File: src/rtl/ram_bist_pkg.sv
// Shared types and the March C- element table for the RAM BIST engine.
// Each element is described by direction, optional read pattern and optional write pattern.
package ram_bist_pkg;

  typedef enum logic [2:0] {
    ST_IDLE,
    ST_WR,
    ST_RD,
    ST_WAIT,
    ST_CMP,
    ST_DONE
  } state_t;

  typedef enum logic [2:0] {
    ELEM_M0 = 3'd0,
    ELEM_M1 = 3'd1,
    ELEM_M2 = 3'd2,
    ELEM_M3 = 3'd3,
    ELEM_M4 = 3'd4,
    ELEM_M5 = 3'd5
  } elem_t;

  typedef struct packed {
    logic down;
    logic has_read;
    logic rd_one;
    logic has_write;
    logic wr_one;
  } elem_info_t;

  function automatic elem_info_t elem_info(input elem_t e);
    elem_info_t info;
    info = '0;
    case (e)
      ELEM_M0: info = '{down: 1'b0, has_read: 1'b0, rd_one: 1'b0, has_write: 1'b1, wr_one: 1'b0};
      ELEM_M1: info = '{down: 1'b0, has_read: 1'b1, rd_one: 1'b0, has_write: 1'b1, wr_one: 1'b1};
      ELEM_M2: info = '{down: 1'b0, has_read: 1'b1, rd_one: 1'b1, has_write: 1'b1, wr_one: 1'b0};
      ELEM_M3: info = '{down: 1'b1, has_read: 1'b1, rd_one: 1'b0, has_write: 1'b1, wr_one: 1'b1};
      ELEM_M4: info = '{down: 1'b1, has_read: 1'b1, rd_one: 1'b1, has_write: 1'b1, wr_one: 1'b0};
      ELEM_M5: info = '{down: 1'b0, has_read: 1'b1, rd_one: 1'b0, has_write: 1'b0, wr_one: 1'b0};
      default: info = '0;
    endcase
    return info;
  endfunction

  // The final element has no successor; it maps to itself so the lookup stays total.
  function automatic elem_t next_elem(input elem_t e);
    elem_t n;
    case (e)
      ELEM_M0: n = ELEM_M1;
      ELEM_M1: n = ELEM_M2;
      ELEM_M2: n = ELEM_M3;
      ELEM_M3: n = ELEM_M4;
      ELEM_M4: n = ELEM_M5;
      default: n = ELEM_M5;
    endcase
    return n;
  endfunction

endpackage

File: src/rtl/ram_bist_addr_gen.sv
// Up/down address counter for the march engine: loads the first address of an
// element, steps in the element's direction and flags the element's last address.
module ram_bist_addr_gen #(
  parameter int ADDR_WIDTH = 4
) (
  input  logic                  clk,
  input  logic                  rst,
  input  logic                  load,
  input  logic                  load_down,
  input  logic                  step,
  input  logic                  down,
  output logic [ADDR_WIDTH-1:0] addr,
  output logic                  last
);

  always_ff @(posedge clk or posedge rst) begin
    if (rst) begin
      addr <= '0;
    end else if (load) begin
      addr <= load_down ? '1 : '0;
    end else if (step) begin
      addr <= down ? addr - ADDR_WIDTH'(1) : addr + ADDR_WIDTH'(1);
    end
  end

  assign last = down ? (addr == '0) : (addr == '1);

endmodule

File: src/rtl/ram_march_bist.sv
// March C- built-in self-test initiator: sequences writes/reads over the whole RAM,
// compares read data with the expected pattern and keeps the first failure.
module ram_march_bist
  import ram_bist_pkg::*;
#(
  parameter int ADDR_WIDTH   = 4,
  parameter int DATA_WIDTH   = 8,
  parameter int RD_LATENCY   = 1,
  parameter int STOP_ON_FAIL = 1
) (
  input  logic                  clk,
  input  logic                  rst,
  input  logic                  start,
  output logic                  busy,
  output logic                  done,
  output logic                  pass,
  output logic                  fail,
  output logic [ADDR_WIDTH-1:0] fail_addr,
  output logic [2:0]            fail_elem,
  output logic [DATA_WIDTH-1:0] fail_exp,
  output logic [DATA_WIDTH-1:0] fail_got,
  output logic                  ram_wr_enb,
  output logic [ADDR_WIDTH-1:0] ram_wr_addr,
  output logic [DATA_WIDTH-1:0] ram_wr_data,
  output logic                  ram_rd_enb,
  output logic [ADDR_WIDTH-1:0] ram_rd_addr,
  input  logic [DATA_WIDTH-1:0] ram_rd_data
);

  localparam bit         STOP      = (STOP_ON_FAIL != 0);
  localparam logic [1:0] WAIT_LAST = 2'((RD_LATENCY > 1) ? RD_LATENCY - 2 : 0);

  state_t                  state;
  elem_t                   elem;
  elem_t                   nxt_elem;
  elem_info_t              info;
  elem_info_t              nxt_info;
  logic [1:0]              wait_cnt;
  logic [ADDR_WIDTH-1:0]   addr;
  logic                    addr_last;
  logic                    addr_load;
  logic                    addr_load_down;
  logic                    addr_step;
  logic [DATA_WIDTH-1:0]   exp_data;
  logic                    mismatch;

  assign info     = elem_info(elem);
  assign nxt_elem = next_elem(elem);
  assign nxt_info = elem_info(nxt_elem);
  assign exp_data = {DATA_WIDTH{info.rd_one}};
  assign mismatch = (state == ST_CMP) && (ram_rd_data != exp_data);

  assign ram_wr_addr = addr;
  assign ram_rd_addr = addr;
  assign ram_wr_data = {DATA_WIDTH{info.wr_one}};

  // Counter moves after each write, or after a read-only compare; element ends reload it.
  always_comb begin
    addr_load      = 1'b0;
    addr_load_down = 1'b0;
    addr_step      = 1'b0;
    case (state)
      ST_IDLE: begin
        if (start) begin
          addr_load      = 1'b1;
          addr_load_down = elem_info(ELEM_M0).down;
        end
      end
      ST_WR: begin
        if (addr_last) begin
          addr_load      = 1'b1;
          addr_load_down = nxt_info.down;
        end else begin
          addr_step = 1'b1;
        end
      end
      ST_CMP: begin
        if (!(mismatch && STOP) && !info.has_write && !addr_last) addr_step = 1'b1;
      end
      default: ;
    endcase
  end

  ram_bist_addr_gen #(
    .ADDR_WIDTH(ADDR_WIDTH)
  ) u_addr_gen (
    .clk      (clk),
    .rst      (rst),
    .load     (addr_load),
    .load_down(addr_load_down),
    .step     (addr_step),
    .down     (info.down),
    .addr     (addr),
    .last     (addr_last)
  );

  always_ff @(posedge clk or posedge rst) begin
    if (rst) begin
      state      <= ST_IDLE;
      elem       <= ELEM_M0;
      wait_cnt   <= '0;
      busy       <= 1'b0;
      done       <= 1'b0;
      pass       <= 1'b0;
      fail       <= 1'b0;
      fail_addr  <= '0;
      fail_elem  <= '0;
      fail_exp   <= '0;
      fail_got   <= '0;
      ram_wr_enb <= 1'b0;
      ram_rd_enb <= 1'b0;
    end else begin
      done       <= 1'b0;
      ram_wr_enb <= 1'b0;
      ram_rd_enb <= 1'b0;
      case (state)
        ST_IDLE: begin
          if (start) begin
            busy       <= 1'b1;
            pass       <= 1'b0;
            fail       <= 1'b0;
            fail_addr  <= '0;
            fail_elem  <= '0;
            fail_exp   <= '0;
            fail_got   <= '0;
            elem       <= ELEM_M0;
            state      <= ST_WR;
            ram_wr_enb <= 1'b1;
          end
        end
        ST_WR: begin
          if (addr_last) begin
            elem <= nxt_elem;
            if (nxt_info.has_read) begin
              state      <= ST_RD;
              ram_rd_enb <= 1'b1;
            end else begin
              state      <= ST_WR;
              ram_wr_enb <= 1'b1;
            end
          end else if (info.has_read) begin
            state      <= ST_RD;
            ram_rd_enb <= 1'b1;
          end else begin
            state      <= ST_WR;
            ram_wr_enb <= 1'b1;
          end
        end
        ST_RD: begin
          wait_cnt <= '0;
          state    <= (RD_LATENCY > 1) ? ST_WAIT : ST_CMP;
        end
        ST_WAIT: begin
          if (wait_cnt == WAIT_LAST) state <= ST_CMP;
          else wait_cnt <= wait_cnt + 2'd1;
        end
        ST_CMP: begin
          if (mismatch && !fail) begin
            fail_addr <= addr;
            fail_elem <= elem;
            fail_exp  <= exp_data;
            fail_got  <= ram_rd_data;
          end
          if (mismatch) fail <= 1'b1;
          if (mismatch && STOP) begin
            state <= ST_DONE;
            busy  <= 1'b0;
            done  <= 1'b1;
            pass  <= 1'b0;
          end else if (info.has_write) begin
            state      <= ST_WR;
            ram_wr_enb <= 1'b1;
          end else if (addr_last) begin
            state <= ST_DONE;
            busy  <= 1'b0;
            done  <= 1'b1;
            pass  <= !(fail || mismatch);
          end else begin
            state      <= ST_RD;
            ram_rd_enb <= 1'b1;
          end
        end
        ST_DONE: begin
          state <= ST_IDLE;
        end
        default: state <= ST_IDLE;
      endcase
    end
  end

endmodule

File: config.mk
export PLATFORM = ihp-sg13g2
export DESIGN_NAME = ram_march_bist
export DESIGN_NICKNAME = d
export VERILOG_FILES = /design/src/rtl/ram_bist_pkg.sv /design/src/rtl/ram_bist_addr_gen.sv /design/src/rtl/ram_march_bist.sv
export SDC_FILE = /design/constraint.sdc
export NUM_CORES = 1
export LEC_CHECK = 0
export BUFFER_PORTS_ARGS = -buffer_cell sg13g2_buf_2
export CAP_MARGIN = 40
export CORE_MARGIN = 30
export CORE_UTILIZATION = 58
export DETAILED_ROUTE_END_ITERATION = 6
export HOLD_SLACK_MARGIN = 0.06
export PLACE_DENSITY_LB_ADDON = 0.08
export SLEW_MARGIN = 20
export SYNTH_ARGS = -nofsm -noshare
export SYNTH_HDL_FRONTEND = slang
export SYNTH_SLANG_ARGS = --single-unit
File: constraint.sdc
create_clock -name clk -period 3.1 [get_ports clk]
set_input_delay 0.31 -clock clk [delete_from_list [all_inputs] [get_ports clk]]
set_output_delay 0.31 -clock clk [all_outputs]
set_load 0.005 [all_outputs]
-- After elaboration in Yosys (flattened, before gate mapping)
Index checks and enable logic that the tools add are counted.
- $add $sub $neg: 3
- equality and inequality tests: 24
- mux-type cells: 67
- reduce and logical (&&, ||, !) cells: 25
- operators with widths (cell ; number):
    $pmux 5 s6 ; 2
    $pmux 8 s2 ; 2
    $mux 1 ; 29
    $mux 3 ; 9
    $mux 4 ; 6
    $mux 8 ; 3
    $eq 3x2->1 const B ; 6
    $eq 3x3->1 const B ; 5
    $pmux 3 s5 ; 1
    $pmux 1 s2 ; 6
    $pmux 3 s2 ; 2
    $pmux 3 s4 ; 1
    $ne 2x2->1 const B ; 5
    $eq 3x1->1 const B ; 3
    $logic_not 3->1 ; 3
    $reduce_and 3->1 ; 3
    $ne 8x8->1 ; 1
    $pmux 4 s2 ; 1
    $reduce_bool 2->1 ; 4
    $mux 2 ; 3
    $ne 3x3->1 const B ; 2
    $logic_not 1->1 ; 5
    $add 4x1->4 const B ; 1
    $eq 4x4->1 const B ; 1
    11 further kinds ; 15
- bits in registers: 41
- bits of input ports: 11
- output and inout port bits: 45

-- Depth between registers and ports, before layout
Gate-level depths: netlist of the first run.
- word-level depth: 11
- depth in mapped cells: 9
- gate-level depth less buffers: 6

-- By module
A second synthesis of the first run with hierarchy kept.
- cells, all modules: 205
- area total of the unflattened synthesis: 3472.6 µm²
- modules (own cells, without submodules) (module ; times used ; cells each ; area each (µm²) ; seq. area each (µm²)):
    ram_march_bist ; 1 ; 174 ; 2995.5 ; 1469.7
    ram_bist_addr_gen ; 1 ; 31 ; 477.1 ; 196.0

-- Least setup slack after synthesis of the first run
OpenSTA, ideal clock, no wires.
- path kind: input to register
- start point: input port ram_rd_data[6]
- end point: register fail_exp[6]
- library setup time: 0.117 ns
- data arrival time: 1.150 ns
- data required time: 2.983 ns
- slack: 1.833 ns
- stages on the path: 9
- path buffers: 3
- path through: nor4_1 -> and2_1 -> mux2_1 -> buf_8 -> nor2_2 -> o21ai_1 -> buf_2 -> buf_8 -> a21o_1
- cells in the longest elaborated chain, start to end: 5
- ends and longest elaborated chain (what ; RTL line ; RTL):
    start, declared ; ram_march_bist.sv:27 ; input logic [DATA_WIDTH-1:0] ram_rd_data
    $ne 8x8->1 ; ram_march_bist.sv:51 ; assign mismatch = (state == ST_CMP) && (ram_rd_data != exp_data);
    $logic_and 1x1->1 ; ram_march_bist.sv:51 ;
    $logic_and 1x1->1 ; ram_march_bist.sv:158 ; if (mismatch && !fail) begin
    $ne 2x1->1 (no line) ; - ;
    $reduce_and 3->1 (no line) ; - ;
    end signal, assigned ; ram_march_bist.sv:161 ; fail_exp <= exp_data;
    end, declared ; ram_march_bist.sv:20 ; output logic [DATA_WIDTH-1:0] fail_exp,
No other way between the ends.
A chain may end at the register's enable or synchronous reset.

-- Worst setup path in the final report of the first run
- start point: register elem[1]
- end point: register fail_got[6]
- cells in the longest elaborated chain, start to end: 7
- ends and longest elaborated chain (what ; RTL line ; RTL):
    start, declared ; ram_march_bist.sv:34 ; elem_t elem;
    start signal, assigned ; ram_march_bist.sv:133 ; elem <= nxt_elem;
    $eq 3x3->1 (tied with other cells) ; ram_bist_pkg.sv:34 ; case (e)
    $pmux 5 s6 (*) ; ram_bist_pkg.sv:34 ;
    $ne 8x8->1 (*) ; ram_march_bist.sv:51 ;
    $logic_and 1x1->1 (*) ; ram_march_bist.sv:51 ;
    $logic_and 1x1->1 (*) ; ram_march_bist.sv:158 ;
    $ne 2x1->1 (no line) (*) ; - ;
    $reduce_and 3->1 (no line) (*) ; - ;
    end signal, assigned ; ram_march_bist.sv:162 ; fail_got <= ram_rd_data;
    end, declared ; ram_march_bist.sv:21 ; output logic [DATA_WIDTH-1:0] fail_got,
Every way passes the cells marked *; elsewhere a longest branch is shown, timed or not.

==> results.yml, run 1 <==
run_status:
  status: "complete, no violations"
die:
  die_h_um: 138
  taps: 0
  io_pins: 56
  rows: 20
  initial_core_util: 0.597
  die-area_um2: 18900
  die_x_um: 138
  core-area_um2: 5840
placed_design:
  globalplace.congestion: 0.549
  hpwl_um: 5880
  place_ws_ns: 1.51
  portBuffers: 55
clock_tree:
  cts-root-buf: "buf_4"
  ctsResizeCount: 0
  clk_path_buf_depth: 2
  cts_tree: "built"
  cts_inserted_buffers: 9
  cts_sinks: 34
  cts_hold_buf: 0
  cts_setup_buffers: 0
  clk_latency_ns: 0.22
  ctsHtreeMaxLevel: 3
  clkTransAtPathRegs_ns: 0.04
detailed_routing:
  wl_per_cell_um: 26.3
  wl_metal3_um: 3040
  routed_via_density: 6.03
  ant_nets: 0
  wl_um: 7250
  wl_metal4_um: 241
  first_iter_violations: 115
  num_vias: 1664
  drt-metal2-wl_um: 3970
  dr.pass1.iters: 4
  drcViolationCount: 0
sta:
  setup_tns_ns: 0
  post-route-period-util: 0.491
  fin_skew_ns: 0.00609
  min_period_ns: 1.52
  slew-limit-headroom: 0.884
  final_hold_viol_count: 0
  drv_fanout: 0
  setup_viol: 0
  max_freq_mhz: 657
  drv_slew: 0
  rsz0062_at_grt: "false"
  worst_slack_ns: 1.58
  worstMarginPinSlew_ns: 0.291
setup_path:
  crit_arrival_ns: 1.63
  start_kind: "register"
  cp-end-kind: "register"
  ff2ff_path_depth: 8
  crit_fanout: 8
  crit_type: "register to register"
  cp.required_ns: 3.20
worst_hold_path:
  min_path_cells: 1
  hold_path_class: "register to register"
grt:
  track_usage: 0.0513
  grt-ovfl-total: 0
  grt_pass1_vias: 1637
  grt_pass1_wl_um: 10900
  grt_max_degree: 9
  antenna_found_initial: 0
final_layout:
  syn_to_final_growth_pct: 14.2
  insertedDiodeCount: 0
  fin_nets: 283
  drive_gt1_frac: 0.254
synth:
  ys_seq_area_frac: 0.478
  ys.flop_type: "dfrbpq_1"
  avgSynthCellArea_um2: 16.1
  ys_types: 28
  yosys_warnings: 1
  ys_ff_latch: 34
  syn_nets: 228
  syn_area_um2: 3490
  postSynthCellCount: 217
pwr:
  vdd_drop_max_mv: 2.83
  leakagePower_nw: 139
  p_per_area_nw_per_um2: 424
flow_run:
  maxCapViolations: 0
==> layout by cell type (no fill, tap or decap), drive strengths merged, types with 7 or more instances in the layout <==
cell,n
buf,82
dfrbpq,34
a21o,23
and2,20
nor2,19
inv,16
o21ai,12
nand2,11
a21oi,9
nand4,7
nand3,7
nor3,7
==> worst paths after layout <==
kind,startpoint,end,slack [ns]
worst max-delay path,elem[1]$_DFFE_PP0P_,fail_got[6]$_DFFE_PP0P_,1.58
worst min-delay path,fail_got[5]$_DFFE_PP0P_,fail_got[5]$_DFFE_PP0P_,0.31
worst max register to register,elem[1]$_DFFE_PP0P_,fail_got[6]$_DFFE_PP0P_,1.58
worst min register to register,fail_got[5]$_DFFE_PP0P_,fail_got[5]$_DFFE_PP0P_,0.31
max in group asynchronous,rst,elem[0]$_DFFE_PP0P_,2.02
min in group asynchronous,rst,fail_got[0]$_DFFE_PP0P_,0.38
==> routing by layer <==
metal | global-route usage | share of wire | vias to the layer above
Metal3 | 0.0763 | 0.42 | 45
Metal5 | 0 | 0 | -
Metal2 | 0.136 | 0.55 | 752
Metal4 | 0 | 0.033 | 0
Metal1 | - | - | 867
==> area by class of cell <==
| type | count | area [µm²] |
|---|---|---|
| fillers | 296 | 1860 |
| multi-input cells | 144 | 1470 |
| repair buffers | 73 | 630 |
| flip-flops and latches | 34 | 1670 |
| clock buffers | 9 | 131 |
| inverters | 10 | 54.4 |
| clock inverters | 6 | 32.7 |
==> cells by family after synthesis <==
family | after synthesis | synth area share
muxes | 4 | 0.0208
buffers and inverters | 39 | 0.102
DFF | 34 | 0.478
xor gates and xnor gates | 2 | 0.00833
AOI/OAI and AO/OA | 47 | 0.148
and+or+nand+nor | 91 | 0.244
==> synth_stat cells (2+ instances only) <==
library cell,n,share of area
nand4_1,7,0.022
mux2_1,4,0.021
dfrbpq_1,34,0.48
a21oi_1,9,0.023
buf_8,5,0.034
nor2_2,4,0.012
buf_1,20,0.042
inv_1,10,0.016
xnor2_1,2,0.0083
and3_1,2,0.0073
nor2b_1,3,0.0078
and2_1,20,0.052
nand3_1,7,0.018
nor2_1,15,0.031
nand3b_1,2,0.0073
a21o_1,23,0.084
or2_1,2,0.0052
o21ai_1,12,0.031
nor3_1,5,0.013
nand2b_1,4,0.010
nor3_2,2,0.0094
buf_2,4,0.010
nor4_1,4,0.012
nand2_1,11,0.023
a22oi_1,3,0.0093
==> critical path, cell delays in order (launching register included) <==
cell and delay [ns]:
dfrbpq_1 0.23, xnor2_1 0.13, nor2_1 0.11, mux2_1 0.28
nor3_2 0.16, buf_1 0.15, buf_1 0.17, and2_1 0.12
a21o_1 0.06
==> sequential cells by signal, summed over array words and instances (netlist names) <==
| register | count |
|---|---|
| u_addr_gen.addr | 4 |
| fail_got | 8 |
| pass | 1 |
| elem | 3 |
| fail | 1 |
| ram_wr_enb | 1 |
| fail_exp | 1 |
| wait_cnt | 2 |
| state | 3 |
| fail_addr | 4 |
| done | 1 |
| ram_rd_enb | 1 |
| busy | 1 |
| fail_elem | 3 |
==> power breakdown <==
part           switching, mW  internal [mW]
Clock                  0.104          0.112
Sequential            0.0719          0.807
Combinational          0.320          0.272
Total                  0.496           1.19
==> per-stage QoR <==
step | power [mW] | util | cells | cell area (µm²) | hold slack (ns)
detailed placement | 1.49 | 0.653 | 261 | 3820 | 0.301
global route | 1.79 | 0.681 | 276 | 3980 | 0.306
finish | 1.69 | 0.681 | 276 | 3980 | 0.308
floorplan | 1.28 | - | 217 | 3490 | 0.281
global placement | 1.48 | 0.653 | 261 | 3820 | 0.299
CTS | 1.71 | 0.681 | 276 | 3980 | 0.311
No activity file was read; power rests on OpenSTA's default activity.
==> run 2, diff against run 1 <==
- CORE_UTILIZATION: 58 -> 53
- clock period: 3.1 -> 1.5 ns (I/O delays scaled with it)
==> run 2 against run 1 <==
- critical path depth down 1
- critical path type unchanged
- clock power up 110%
- die area up 5.3%
- worst setup slack worse by 1.4 ns
- global-route usage down 0.25 points
- maximum frequency up 13%
- cell count up 2.2%
- sequential share of layout area down 0.47 points
- register-to-register slack worse by 1.4 ns
==> results.yml, run 2 (synthesis gave the netlist of run 1 again) <==
run_status:
  status: "complete, no violations"
final_layout:
  fillers: 355
  drive_gt1_frac: 0.252
  multi_input_area_um2: 1470
  largest_register_ffs: 8
  final_cell_mix: "buf_2, dfrbpq_1, a21o_1, buf_1, and2_1"
  mostFrequentLayoutCell: "buf_2"
  insertedDiodeCount: 0
  final_area_um2: 4020
  syn_to_final_growth_pct: 15.5
  regMostFlops: "fail_got"
  final_util: 0.629
  fin_nets: 289
  reg_top3: "fail_got (8), fail_addr (4), u_addr_gen.addr (4)"
  regArea_um2: 1670
pwr:
  p_clk_frac: 0.129
  swShare: 0.290
  p_total_mw: 3.48
  p_seq_frac: 0.519
  leakagePower_nw: 167
  p_per_area_nw_per_um2: 864
  internal-power_mw: 2.47
  p_sw_mw: 1.01
  combPwrFrac: 0.352
  vdd_drop_max_mv: 5.37
setup_path:
  crit_top_cell: "o21ai_1"
  ff2ff_setup_slack_ns: 0.16
  crit_type: "register to register"
  regToRegEndpoint: "u_addr_gen.addr[1]$_DFFE_PP0P_"
  cp.required_ns: 1.59
  cp-end-kind: "register"
  start_kind: "register"
  path_cells: "xnor2_1, nor2_1, mux2_1, buf_1, a21oi_1, o21ai_1, o21ai_1"
  cp.buffers_inverters: 1
  crit_arrival_ns: 1.43
  rr_startpoint: "elem[2]$_DFFE_PP0P_"
  cpPeakStageDelay_ns: 0.24
  ff2ff_path_depth: 7
  crit_fanout: 6
  crit_family: "compound AO/OA/AOI/OAI gates"
  crit_slowest_cell: "mux2_1"
sta:
  slew-limit-headroom: 0.890
  min_period_ns: 1.34
  setup_tns_ns: 0
  fin_skew_ns: 0.00309
  drv_slew: 0
  max_freq_mhz: 745
  worstMarginPinSlew_ns: 0.277
  drv_fanout: 0
  post-route-period-util: 0.895
  setup_viol: 0
  rsz0062_at_grt: "false"
  final_hold_viol_count: 0
clock_tree:
  clk_path_buf_depth: 2
  clkTransAtPathRegs_ns: 0.04
  cts_inserted_buffers: 9
  cts_hold_buf: 0
  cts_sinks: 34
  ctsResizeCount: 0
  ctsHtreeMaxLevel: 3
  clk_latency_ns: 0.22
  cts-root-buf: "buf_4"
  cts_setup_buffers: 0
  cts_tree: "built"
die:
  die_h_um: 141
  initial_core_util: 0.545
  die-area_um2: 19900
  die_x_um: 141
  rows: 21
  io_pins: 56
  core-area_um2: 6400
  taps: 0
placed_design:
  globalplace.congestion: 0.568
  portBuffers: 55
  placed_area_um2: 3860
  hpwl_um: 5750
detailed_routing:
  top_layer: "Metal5"
  wl_metal4_um: 59
  dr.pass1.iters: 4
  drcViolationCount: 0
  first_iter_violations: 103
  wl_metal3_um: 3110
  num_vias: 1600
  ant_nets: 0
  wl_per_cell_um: 25.1
  drt-metal2-wl_um: 3890
  wl_um: 7080
  routed_via_density: 5.67
worst_hold_path:
  min_path_cells: 3
  min_from: "ram_rd_data[5]"
  hold_path_class: "input port to register"
  min_to: "fail_got[5]$_DFFE_PP0P_"
grt:
  grt_pass1_wl_um: 10500
  track_usage: 0.0488
  grt_max_degree: 9
  grt_pass1_vias: 1635
  grt-ovfl-total: 0
  antenna_found_initial: 0
flow_run:
  maxCapViolations: 0
-- run 2: cell types whose count changed in the layout (fill, tap and decap cells not counted) --
cell   before  now
buf_1      18   23
buf_2      55   56
-- run 2: metal layers --
layer   GRT usage  vias to the layer above
Metal1          -                      875
Metal2      0.123                      711
Metal3     0.0771                       12
Metal4          0                        2
Metal5          0                        -
-- run 2: power groups by stage --
stage	Clock (mW)	Combinational, mW	Sequential (mW)
after floorplan	0	0.848	1.80
after global placement	0	1.24	1.82
after detailed placement	0	1.25	1.83
after CTS	0.461	1.26	1.81
after global routing	0.492	1.38	1.84
final	0.449	1.22	1.81
-- run 2: worst max path at each step --
stage	from	endpoint	slack (ns)	cells after the start
after global placement	ram_rd_data[2]	u_addr_gen.addr[3]$_DFFE_PP0P_	0.13	8
after global routing	elem[2]$_DFFE_PP0P_	u_addr_gen.addr[1]$_DFFE_PP0P_	0.01	7
after detailed placement	ram_rd_data[2]	u_addr_gen.addr[3]$_DFFE_PP0P_	0.12	8
final	elem[2]$_DFFE_PP0P_	u_addr_gen.addr[1]$_DFFE_PP0P_	0.16	7
after CTS	elem[2]$_DFFE_PP0P_	u_addr_gen.addr[1]$_DFFE_PP0P_	0.16	7
after floorplan	elem[1]$_DFFE_PP0P_	fail_exp[6]$_DFFE_PP0P_	0.31	8
-- run 2: per-stage QoR --
stage	std cells	hold slack (ns)	worst slack [ns]
6_report	282	0.164	0.158
5_1_grt	282	0.144	0.0143
4_1_cts	282	0.151	0.159
3_5_place_dp	267	0.301	0.123
3_3_place_gp	267	0.298	0.131
2_1_floorplan	217	0.281	0.307
-- run 2: final cells by class --
type | count | share of cell area
multi-input cells | 144 | 0.364
clock buffers | 9 | 0.0325
inverters | 10 | 0.0135
repair buffers | 79 | 0.168
clock inverters | 6 | 0.00812
flip-flops and latches | 34 | 0.414
-- run 2: worst min-delay path: stages --
cell	delay, ns
buf_2	0.07
and2_1	0.07
a21o_1	0.07
==> run 3, diff against run 2 <==
- BUFFER_PORTS_ARGS: -buffer_cell sg13g2_buf_2 -> unset
- CORE_ASPECT_RATIO: unset -> 1.25
- CORE_UTILIZATION: 53 -> 56
- DONT_BUFFER_PORTS: unset -> 1
- clock period: 1.5 -> 1.1 ns (I/O delays scaled with it)
==> run 3 against run 2 <==
- the flow now finishes with violations (setup timing)
- sequential share of layout area grew 0.091 points
- clock power rose by 38%
- cell area increased by 0.54%
- non-clock buffer count fell by 14
- global-route usage increased by 0.20 points
- flip-flop and latch count unchanged
- worst hold slack worse by 0.016 ns
- critical endpoint is now fail_got[5]$_DFFE_PP0P_
==> results.yml, run 3 (synthesis gave the netlist of run 1 again) <==
run_status:
  status: "finished, violations left"
  failed_checks: "setup timing"
clock_tree:
  cts_inserted_buffers: 9
  clk_latency_ns: 0.22
  cts_sinks: 34
  ctsHtreeMaxLevel: 3
  clk_path_buf_depth: 2
  cts-root-buf: "buf_4"
  cts_tree: "built"
  clkTransAtPathRegs_ns: 0.04
placed_design:
  globalplace.congestion: 0.535
  hpwl_um: 5610
  place_ws_ns: -0.0828
  portBuffers: 0
  placed_cells: 239
grt:
  grt_pass1_vias: 1634
  track_usage: 0.0508
  antenna_found_initial: 0
  grt_pass1_wl_um: 11000
  grt-ovfl-total: 0
  grt_max_degree: 9
final_layout:
  syn_to_final_growth_pct: 16.1
  regMostFlops: "fail_got"
  fillers: 307
  largest_register_ffs: 8
  reg_top3: "fail_got (8), fail_addr (4), u_addr_gen.addr (4)"
  drive_gt1_frac: 0.201
  finalNonFillerCells: 269
  insertedDiodeCount: 0
  fin_nets: 275
  mostFrequentLayoutCell: "buf_1"
  final_cell_mix: "buf_1, dfrbpq_1, a21o_1"
detailed_routing:
  dr.pass1.iters: 4
  routed_via_density: 5.96
  wl_metal4_um: 154
  wl_per_cell_um: 26.7
  first_iter_violations: 94
  drt-metal2-wl_um: 4070
  drcViolationCount: 0
  wl_um: 7190
  wl_metal3_um: 2940
  num_vias: 1604
  ant_nets: 0
sta:
  fin_skew_ns: 0.00880
  drv_fanout: 0
  worst_slack_ns: -0.0451
  min_period_ns: 1.15
  drv_slew: 0
  slew-limit-headroom: 0.912
  worstMarginPinSlew_ns: 0.221
  rsz0062_at_grt: "true"
  post-route-period-util: 1.04
  setup_viol: 19
  max_freq_mhz: 873
  final_hold_viol_count: 0
setup_path:
  crit_arrival_ns: 1.24
  cp-end-kind: "register"
  crit_fanout: 8
  crit_start: "elem[2]$_DFFE_PP0P_"
  start_kind: "register"
  cp.required_ns: 1.20
  rr_startpoint: "elem[2]$_DFFE_PP0P_"
  crit_type: "register to register"
die:
  die_x_um: 131
  core-area_um2: 6090
  taps: 0
  initial_core_util: 0.572
  die-area_um2: 19400
  io_pins: 56
  die_h_um: 148
  rows: 23
pwr:
  leakagePower_nw: 151
  p_per_area_nw_per_um2: 1180
  vdd_drop_max_mv: 5.72
flow_run:
  maxCapViolations: 0
worst_hold_path:
  hold_path_class: "input port to async pin"
## run 3: metrics by stage
| stage | power (mW) | util | hold WS (ns) | setup TNS (ns) | cell area, µm² |
|---|---|---|---|---|---|
| 3_5_place_dp | 3.98 | 0.587 | 0.279 | -1.23 | 3570 |
| 4_1_cts | 4.73 | 0.653 | 0.0604 | -0.422 | 3980 |
| 6_report | 4.78 | 0.664 | 0.148 | -0.496 | 4050 |
| 2_1_floorplan | 3.61 | - | 0.256 | -0.706 | 3490 |
| 5_1_grt | 5.07 | 0.664 | 0.149 | -2.11 | 4050 |
| 3_3_place_gp | 3.93 | 0.587 | 0.276 | -0.674 | 3570 |
## run 3: repair_timing
| action | CTS | global route |
|---|---|---|
| hold endpoints to repair | 8 | 1 |
| pin swaps | 8 | 11 |
| setup buffers | 4 | 2 |
| gates cloned | 0 | 0 |
| resized for setup | 12 | 17 |
| hold buffers | 8 | 1 |
| endpoints found under the setup margin | 24 | 36 |
## run 3: path summary, 6_finish.rpt
check	to	slack [ns]	cells past startpoint
min in group clk	busy$_DFFE_PP0P_	0.18	4
min reg2reg	fail_exp[6]$_DFFE_PP0P_	0.31	1
max	fail_got[5]$_DFFE_PP0P_	-0.05	7
max reg2reg	fail_got[5]$_DFFE_PP0P_	-0.05	7
min	fail_got[3]$_DFFE_PP0P_	0.15	1
max in group asynchronous	pass$_DFFE_PP0P_	0.64	3
## run 3: cell type report
type	instances	area (µm²)	share of cell area
multi-input cells	144	1530	0.379
clock inverters	6	32.7	0.00807
flip-flops and latches	34	1680	0.415
inverters	10	56.2	0.0139
clock buffers	10	138	0.0341
repair buffers	65	606	0.150
## run 3: critical path, stage by stage, from the launching register on
cell	delay, ns
dfrbpq_2	0.19
xnor2_1	0.11
nor2_2	0.09
mux2_2	0.21
nor3_2	0.12
buf_2	0.14
and2_1	0.10
a21o_1	0.07
## run 3: routing by layer
layer / up-vias / global-route usage / part of all wire
Metal5: - / 0 / 0.0026
Metal4: 2 / 0 / 0.021
Metal3: 28 / 0.0767 / 0.41
Metal2: 722 / 0.134 / 0.57
Metal1: 852 / - / -
## run 3: report_power, final
| group | internal (mW) | total [mW] | switching (mW) |
|---|---|---|---|
| sequential | 2.29 | 2.55 | 0.251 |
| combinational | 0.748 | 1.61 | 0.865 |
| clock | 0.326 | 0.620 | 0.294 |
